--- config.mk ---
export PLATFORM = asap7
export DESIGN_NAME = packet_arbiter_avalon_st
export DESIGN_NICKNAME = d
export VERILOG_FILES = /design/src/rtl/avalon_st_pkg.sv /design/src/rtl/rr_priority_pick.sv /design/src/rtl/packet_arbiter_avalon_st.sv
export SDC_FILE = /design/constraint.sdc
export NUM_CORES = 1
export LEC_CHECK = 0
export ABC_AREA = 1
export BUFFER_PORTS_ARGS = -buffer_cell BUFx4_ASAP7_75t_R
export CAP_MARGIN = 20
export CORE_ASPECT_RATIO = 0.7
export CORE_MARGIN = 0.75
export CORE_UTILIZATION = 50
export CORNER = WC
export CTS_CLUSTER_SIZE = 8
export DETAILED_ROUTE_END_ITERATION = 8
export PLACE_DENSITY = 0.88
export SLEW_MARGIN = 10
export SYNTH_ARGS = -nofsm -noshare
export SYNTH_HDL_FRONTEND = slang
export SYNTH_HIERARCHICAL = 1
export SYNTH_MINIMUM_KEEP_SIZE = 0
export SYNTH_SLANG_ARGS = --single-unit
--- constraint.sdc ---
# times in ps, capacitances in fF
create_clock -name clock -period 640 [get_ports clock]
set_clock_uncertainty 20 [all_clocks]
set_input_delay 96 -clock clock [delete_from_list [all_inputs] [get_ports clock]]
set_output_delay 96 -clock clock [all_outputs]
set_load 1 [all_outputs]
--- src/rtl/avalon_st_pkg.sv ---
// avalon_st_pkg: shared types and constants for the packet arbiter.
package avalon_st_pkg;

   typedef enum logic {IDLE, LOCKED} arb_state_t;

   // Last-served index after reset; N-1 gives input 0 first priority.
   function automatic int arb_last_init(input int n);
      return n - 1;
   endfunction

endpackage

--- src/rtl/rr_priority_pick.sv ---
// rr_priority_pick: first set request searching cyclically from last+1.
module rr_priority_pick #(
   parameter  int N  = 4,
   localparam int CW = $clog2(N)
) (
   input  logic [N-1:0]  req,
   input  logic [CW-1:0] last,
   output logic [CW-1:0] pick,
   output logic          any
);

   logic [N-1:0] rot;

   always_comb begin
      // Doubling the vector lets a plain shift act as a rotate by last+1.
      rot  = N'({req, req} >> (int'(last) + 1));
      any  = |req;
      pick = '0;
      for (int i = N - 1; i >= 0; i--)
         if (rot[i]) pick = CW'((int'(last) + 1 + i) % N);
   end

endmodule

--- src/rtl/packet_arbiter_avalon_st.sv ---
// packet_arbiter_avalon_st: packet-locked round-robin merge of N Avalon-ST
// sources onto one registered sink, tagging each beat with its source index.
module packet_arbiter_avalon_st
   import avalon_st_pkg::*;
#(
   parameter  int WIDTH = 8,
   parameter  int N     = 4,
   localparam int CW    = $clog2(N)
) (
   input  logic                      clock,
   input  logic                      reset,
   output logic [N-1:0]              in_ready,
   input  logic [N-1:0]              in_valid,
   input  logic [N-1:0][WIDTH-1:0]   in_data,
   input  logic [N-1:0]              in_startofpacket,
   input  logic [N-1:0]              in_endofpacket,
   input  logic                      out_ready,
   output logic                      out_valid,
   output logic [WIDTH-1:0]          out_data,
   output logic                      out_startofpacket,
   output logic                      out_endofpacket,
   output logic [CW-1:0]             out_channel
);

   localparam logic [CW-1:0] ARB_LAST_INIT = CW'(arb_last_init(N));

   arb_state_t       state_q;
   logic [CW-1:0]    grant_q, last_q, pick;
   logic             any, accept;
   logic             out_valid_q, out_sop_q, out_eop_q;
   logic [WIDTH-1:0] out_data_q;
   logic [CW-1:0]    out_channel_q;

   rr_priority_pick #(.N(N)) u_pick (
      .req  (in_valid),
      .last (last_q),
      .pick (pick),
      .any  (any)
   );

   always_comb begin
      in_ready = '0;
      if (state_q == LOCKED) in_ready[grant_q] = !out_valid_q || out_ready;
      accept = in_valid[grant_q] && in_ready[grant_q];
   end

   always_ff @(posedge clock) begin
      if (reset) begin
         state_q       <= IDLE;
         grant_q       <= '0;
         last_q        <= ARB_LAST_INIT;
         out_valid_q   <= 1'b0;
         out_data_q    <= '0;
         out_sop_q     <= 1'b0;
         out_eop_q     <= 1'b0;
         out_channel_q <= '0;
      end else begin
         if (state_q == IDLE && any) begin
            grant_q <= pick;
            state_q <= LOCKED;
         end
         if (accept) begin
            out_valid_q   <= 1'b1;
            out_data_q    <= in_data[grant_q];
            out_sop_q     <= in_startofpacket[grant_q];
            out_eop_q     <= in_endofpacket[grant_q];
            out_channel_q <= grant_q;
            if (in_endofpacket[grant_q]) begin
               last_q  <= grant_q;
               state_q <= IDLE;
            end
         end else if (out_ready) begin
            out_valid_q <= 1'b0;
         end
      end
   end

   assign out_valid         = out_valid_q;
   assign out_data          = out_data_q;
   assign out_startofpacket = out_sop_q;
   assign out_endofpacket   = out_eop_q;
   assign out_channel       = out_channel_q;

endmodule

# [Yosys cells after proc, flatten, opt, wreduce, memory -nomap -nowiden]
# Cells that the tools add are included.
[word_totals] reg_bits=18 inputBits=47
[op_classes] n_addsub=4 magnitude_cmp=2 n_shift=1 n_mux=22 bitwise=2 reduce_logical=8
[ops] operator="8-bit binary-select mux with 2-bit select" count=1
[ops] operator="1-bit 2-to-1 mux" count=10
[ops] operator="1-bit binary-select mux with 2-bit select" count=4
[ops] operator="2-bit 2-to-1 mux" count=4
[ops] operator="8-bit 2-to-1 mux" count=1
[ops] operator="8-bit by 3-bit >> shifter with 4-bit output" count=1
[ops] operator="2-bit adder (second input constant)" count=2
[ops] operator="4-bit AND" count=1
[ops] operator="4-bit 2-to-1 mux" count=1
[ops] operator="4-bit OR reduction" count=1
[ops] operator="2-bit by 1-bit adder with 3-bit output (second input constant)" count=1
[ops] operator="1-bit logical AND" count=3
[ops] operator="2-bit by 3-bit < comparator with 1-bit output (second input constant)" count=1
[ops] operator="2-bit by 1-bit adder with 2-bit output (second input constant)" count=1
[ops] operator="1-bit demux with 2-bit select" count=1
[ops] operator="2-bit by 1-bit >= comparator with 1-bit output (second input constant)" count=1
[ops] operator="2-bit AND reduction" count=1
[ops] operator="2-bit nonzero test" count=1
[ops] operator="1-bit zero test" count=1
[ops] operator="1-bit logical OR" count=1
[ops] operator="1-bit NOT" count=1

# [Longest topological paths before layout]
[depth] word_depth=10 depth_mapped=11 ltp_nobuf=9

# [Hierarchy]
# Netlist, hierarchy kept.
[modules_own_cells] module="packet_arbiter_avalon_st" instances=1 cells_each=136 area_per_inst_um2=16.986 seq_area_each_um2=5.249
[modules_own_cells] module="rr_priority_pick" instances=1 cells_each=60 area_per_inst_um2=5.919 seq_area_each_um2=0.000

# [Worst setup path before layout]
# OpenSTA, ideal clock, no wires.
[synth_timing] kind="reg2reg" start="register last_q[0]" end="register grant_q[0]" setup_time_ps=27.6 arrival_ps=365.1 t_required_ps=592.4 setup_slack_ps=227.3 stages_incl_launch_ff=11 n_path_buf=2 period_less_slack_ps=412.7 cell_sequence="DFFHQNx1 INVx1 BUFx12f NOR2x1 OAI21x1 NAND2x2 AOI21x1 NAND2x1 NAND2x2 OA211x2 BUFx2"
[synth_via] elab_chain_len=6 elab_cells_between_ends=9 classes_between="4 x add/sub; 1 x shift; 4 x mux"
[synth_lines] item="start, declared" line="packet_arbiter_avalon_st.sv:28" rtl="logic [CW-1:0] grant_q, last_q, pick;"
[synth_lines] item="start signal, assigned" line="packet_arbiter_avalon_st.sv:69" rtl="last_q <= grant_q;"
[synth_lines] item="2-bit by 1-bit adder with 3-bit output (*)" line="rr_priority_pick.sv:20" rtl="if (rot[i]) pick = CW'((int'(last) + 1 + i) % N);"
[synth_lines] item="2-bit by 1-bit adder with 2-bit output or 8-bit by 3-bit >> shifter with 4-bit output (tied branches)" line="rr_priority_pick.sv:20, rr_priority_pick.sv:16"
[synth_lines] item="2-bit 2-to-1 mux (3 in series)" line="rr_priority_pick.sv:20"
[synth_lines] item="2-bit 2-to-1 mux (*)" line="rr_priority_pick.sv:20"
[synth_lines] item="named net pick[0]" line="packet_arbiter_avalon_st.sv:28"
[synth_lines] item="end signal, assigned" line="packet_arbiter_avalon_st.sv:59" rtl="grant_q <= pick;"
[synth_lines] item="end, declared" line="packet_arbiter_avalon_st.sv:28"
# The timed path passes the listed nets; every way through them passes the cells marked *.
# A chain may end at the register's enable or synchronous reset.

# [Worst setup path in the final report]
[layout_timing] start="register grant_q[1]" end="output port in_ready[1]"
[layout_via] elab_chain_len=6 elab_cells_between_ends=7 classes_between="2 x order compare; 3 x mux; 1 x bitwise; 1 x reduce/logical"
[layout_lines] item="2-bit by 3-bit < comparator with 1-bit output (implied by the code) or 2-bit by 1-bit >= comparator with 1-bit output (tied branches)" line="packet_arbiter_avalon_st.sv:43" rtl="if (state_q == LOCKED) in_ready[grant_q] = !out_valid_q || out_ready;"
[layout_lines] item="1-bit logical AND (implied by the code)" line="packet_arbiter_avalon_st.sv:43"
[layout_lines] item="1-bit 2-to-1 mux (implied by the code)" line="packet_arbiter_avalon_st.sv:43"
[layout_lines] item="1-bit demux with 2-bit select (*)" line="packet_arbiter_avalon_st.sv:43"
[layout_lines] item="4-bit AND (no line) (*)"
[layout_lines] item="4-bit 2-to-1 mux (*)" line="packet_arbiter_avalon_st.sv:43"
[layout_lines] item="end, declared" line="packet_arbiter_avalon_st.sv:12" rtl="output logic [N-1:0] in_ready,"
# Mark *: on every way between the ends. The rest lies on a longest branch, timed or not.

==> flow_metrics.py <==
metrics = {
    "run_status": {
        "status": "complete, no violations",
    },
    "clock_tree": {
        "clock_latency_ps": 68,
        "cts_tree": "done",
        "cts_buffers": 3,
        "cts_resized": 0,
        "clock-sinks": 18,
        "cts_root_buffer": "BUFx2",
        "hold_buffers": 0,
        "postCtsSetupBuffers": 0,
        "clk_path_buf_depth": 2,
        "htreeDepth": 1,
        "clk_pin_slew_ps": 49,
    },
    "sta": {
        "slew_viol_final": 0,
        "finalHoldViolCount": 0,
        "period_minus_slack_ps": 526,
        "report.final.setup_viol": 0,
        "timing.hold.ws_ps": 30.2,
        "tns_ps": 0,
        "min_period_over_period_pct": 82.2,
        "fmax_ghz": 1.90,
        "rsz0062_at_grt": "false",
        "tightest_slew_ps": 244,
        "relSlewSlack_pct": 23.6,
    },
    "floorplanning": {
        "die_h_um": 7.16,
        "start_util_pct": 52.7,
        "die-area_um2": 68.7,
        "ioPinCount": 64,
        "die_w_um": 9.59,
        "row_count": 20,
        "core-area_um2": 43.4,
    },
    "layout": {
        "layout_commonest_cell": "BUFx4",
        "final_util_pct": 68.8,
        "final_cell_mix": "BUFx4 (63), NAND2x1 (38), AOI21x1 (26)",
        "fin_area_um2": 29.9,
        "fill_cells": 237,
        "fin_nets": 304,
        "n_antenna_cell": 0,
        "syn_to_final_growth_pct": 30.6,
        "drive_gt1_share_pct": 35.5,
    },
    "synth": {
        "ys_seq_area_share_pct": 22.9,
        "ys.warnings.count": 33,
        "synth_cell_types": 25,
        "ys_ff_latch": 18,
        "syn_avg_cell_area_um2": 0.117,
        "synth_area_leaders": "DFFHQNx1 (23%), NAND2x1 (15%), AOI21x1 (13%), AOI22x1 (11%), OAI21x1 (9.7%)",
        "synth_top_area_share_pct": 22.9,
        "netlist_instances": 196,
        "synth_fp_nets": 243,
        "yosys.area.top_type": "DFFHQNx1",
        "synth.cell_area_um2": 22.9,
    },
    "detailed_routing": {
        "routed_via_density": 6.33,
        "vias": 1874,
        "wl_per_cell_um": 1.59,
        "m3_length_um": 204,
        "wl_m4_um": 57,
        "drt_iter0_drc": 13,
        "first_pass_iters": 2,
        "drc": 0,
        "drt_wl_total_um": 471,
        "wirelength_m2_um": 172,
        "final_antenna_net_count": 0,
    },
    "grt": {
        "use_m4_pct": 3.67,
        "m2_usage_pct": 20.3,
        "grt-ovfl-total": 0,
        "grt_start_max_net_pins": 22,
        "grt.busiest_layer": "M2",
        "track_usage_pct": 9.15,
        "grt_pass1_vias": 1863,
        "grt_use_m3_pct": 16.8,
        "grt_pass1_wl_um": 794,
    },
    "critical_path": {
        "ff2ff_path_depth": 7,
        "cp_max_fo": 7,
        "worstPathCellList": "INVx2, NOR2x1, AND2x2, BUFx4",
        "cp_slowest_cell": "DFFHQNx1",
        "slowest_delay_ps": 134,
        "cp.required_ps": 524,
        "start_kind": "register",
        "end_kind": "output port",
        "path_class": "register to output port",
        "critical_path_arrival_ps": 410,
    },
    "worst_hold_path": {
        "holdCritPathClass": "input pin to register",
        "min_path_cells": 2,
    },
    "pwr": {
        "ir_worst_vdd_v": 0.00126,
        "share_seq_of_total_power_pct": 34.3,
        "p_leak_nw": 367,
        "switching_share_pct": 39.4,
        "p_switching_w": 0.0000409,
        "power.density_nw_per_um2": 3470,
        "clkPwrFrac_pct": 13.6,
        "p_int_w": 0.0000625,
        "comb_power_share_pct": 52.1,
    },
    "place": {
        "io_buffers": 63,
        "dpl_cell_area_um2": 29.6,
        "gp_congestion": 0.579,
        "post-dp-hpwl_um": 402,
    },
    "run": {
        "cap_violations": 0,
    },
}
[registers in the layout, summed over array words and instances (netlist names)]
signal	flops
state_q	1
out_channel	2
out_data	8
grant_q	2
out_endofpacket	1
last_q	2
out_startofpacket	1
out_valid	1
[Yosys cell counts]
| cell type | number |
|---|---|
| OR4x1 | 1 |
| AOI21x1 | 26 |
| AOI211x1 | 2 |
| OA211x2 | 2 |
| AND2x2 | 7 |
| BUFx4f | 1 |
| AND3x1 | 1 |
| INVx4 | 1 |
| BUFx6f | 2 |
| BUFx2 | 4 |
| NAND2x1 | 38 |
| BUFx3 | 2 |
| INVx3 | 2 |
| NAND3x1 | 1 |
| NAND2x2 | 3 |
| BUFx12f | 1 |
| NOR2x1 | 17 |
| OA21x2 | 2 |
| AOI22x1 | 18 |
| DFFHQNx1 | 18 |
| INVx2 | 2 |
| BUFx4 | 1 |
| INVx1 | 24 |
| OAI21x1 | 19 |
| NOR2x2 | 1 |
[metrics by stage]
| stage | worst slack, ps | power, W | cells |
|---|---|---|---|
| 3_3_place_gp | 148 | 0.0000904 | 292 |
| 3_5_place_dp | 141 | 0.0000910 | 292 |
| 6_report | 114 | 0.000104 | 296 |
| 4_1_cts | 114 | 0.000104 | 296 |
| 5_1_grt | 97.4 | 0.000108 | 296 |
| 2_1_floorplan | 227 | 0.0000769 | 196 |
[cell families (layout without fill, tap and decap cells)]
group                  after synthesis  count (layout)  share of synthesized area (%)
AO/OA/AOI/OAI                       69              69                           37.8
AND/OR/NAND/NOR                     69              69                           27.8
buffers and inverters               40             100                           11.5
flip-flops                          18              18                           22.9
[metal layers]
metal	vias up	share of wire, %
M7	-	0
M6	0	0
M5	0	8.1
M4	62	12
M3	137	43
M2	913	37
M1	762	-
[critical path, delay by kind of cell, from the launching register on]
kind | cells | cell delay [ps]
flip-flops | 1 | 134
AND/OR/NAND/NOR | 2 | 111
buffers and inverters | 2 | 95
[power by group through the flow]
stage	Sequential, W	Clock, W	Combinational [W]
6_report	0.0000356	0.0000141	0.0000541
5_1_grt	0.0000360	0.0000153	0.0000569
4_1_cts	0.0000356	0.0000144	0.0000543
3_5_place_dp	0.0000368	0	0.0000542
3_3_place_gp	0.0000367	0	0.0000537
2_1_floorplan	0.0000352	0	0.0000417
[final timing paths]
path	startpoint	to	slack (ps)
worst min-delay path	reset	state_q$_SDFF_PP0_	30
worst min register to register	out_startofpacket$_SDFFE_PP0P_	out_startofpacket$_SDFFE_PP0P_	57
worst max-delay path	grant_q[1]$_SDFFE_PP0P_	in_ready[1]	114
worst max register to register	grant_q[0]$_SDFFE_PP0P_	out_data[3]$_SDFFE_PP0P_	136
[final cells by class]
cell class	count	area (um^2)	area share (%)
Sequential cell	18	5.25	17.6
Timing Repair Buffer	67	6.74	22.5
Tap cell	40	1.17	3.90
Multi-Input combinational cell	138	15.0	50.2
Inverter	29	1.40	4.68
Clock buffer	4	0.335	1.12
Power figures use the tool's default switching activity.
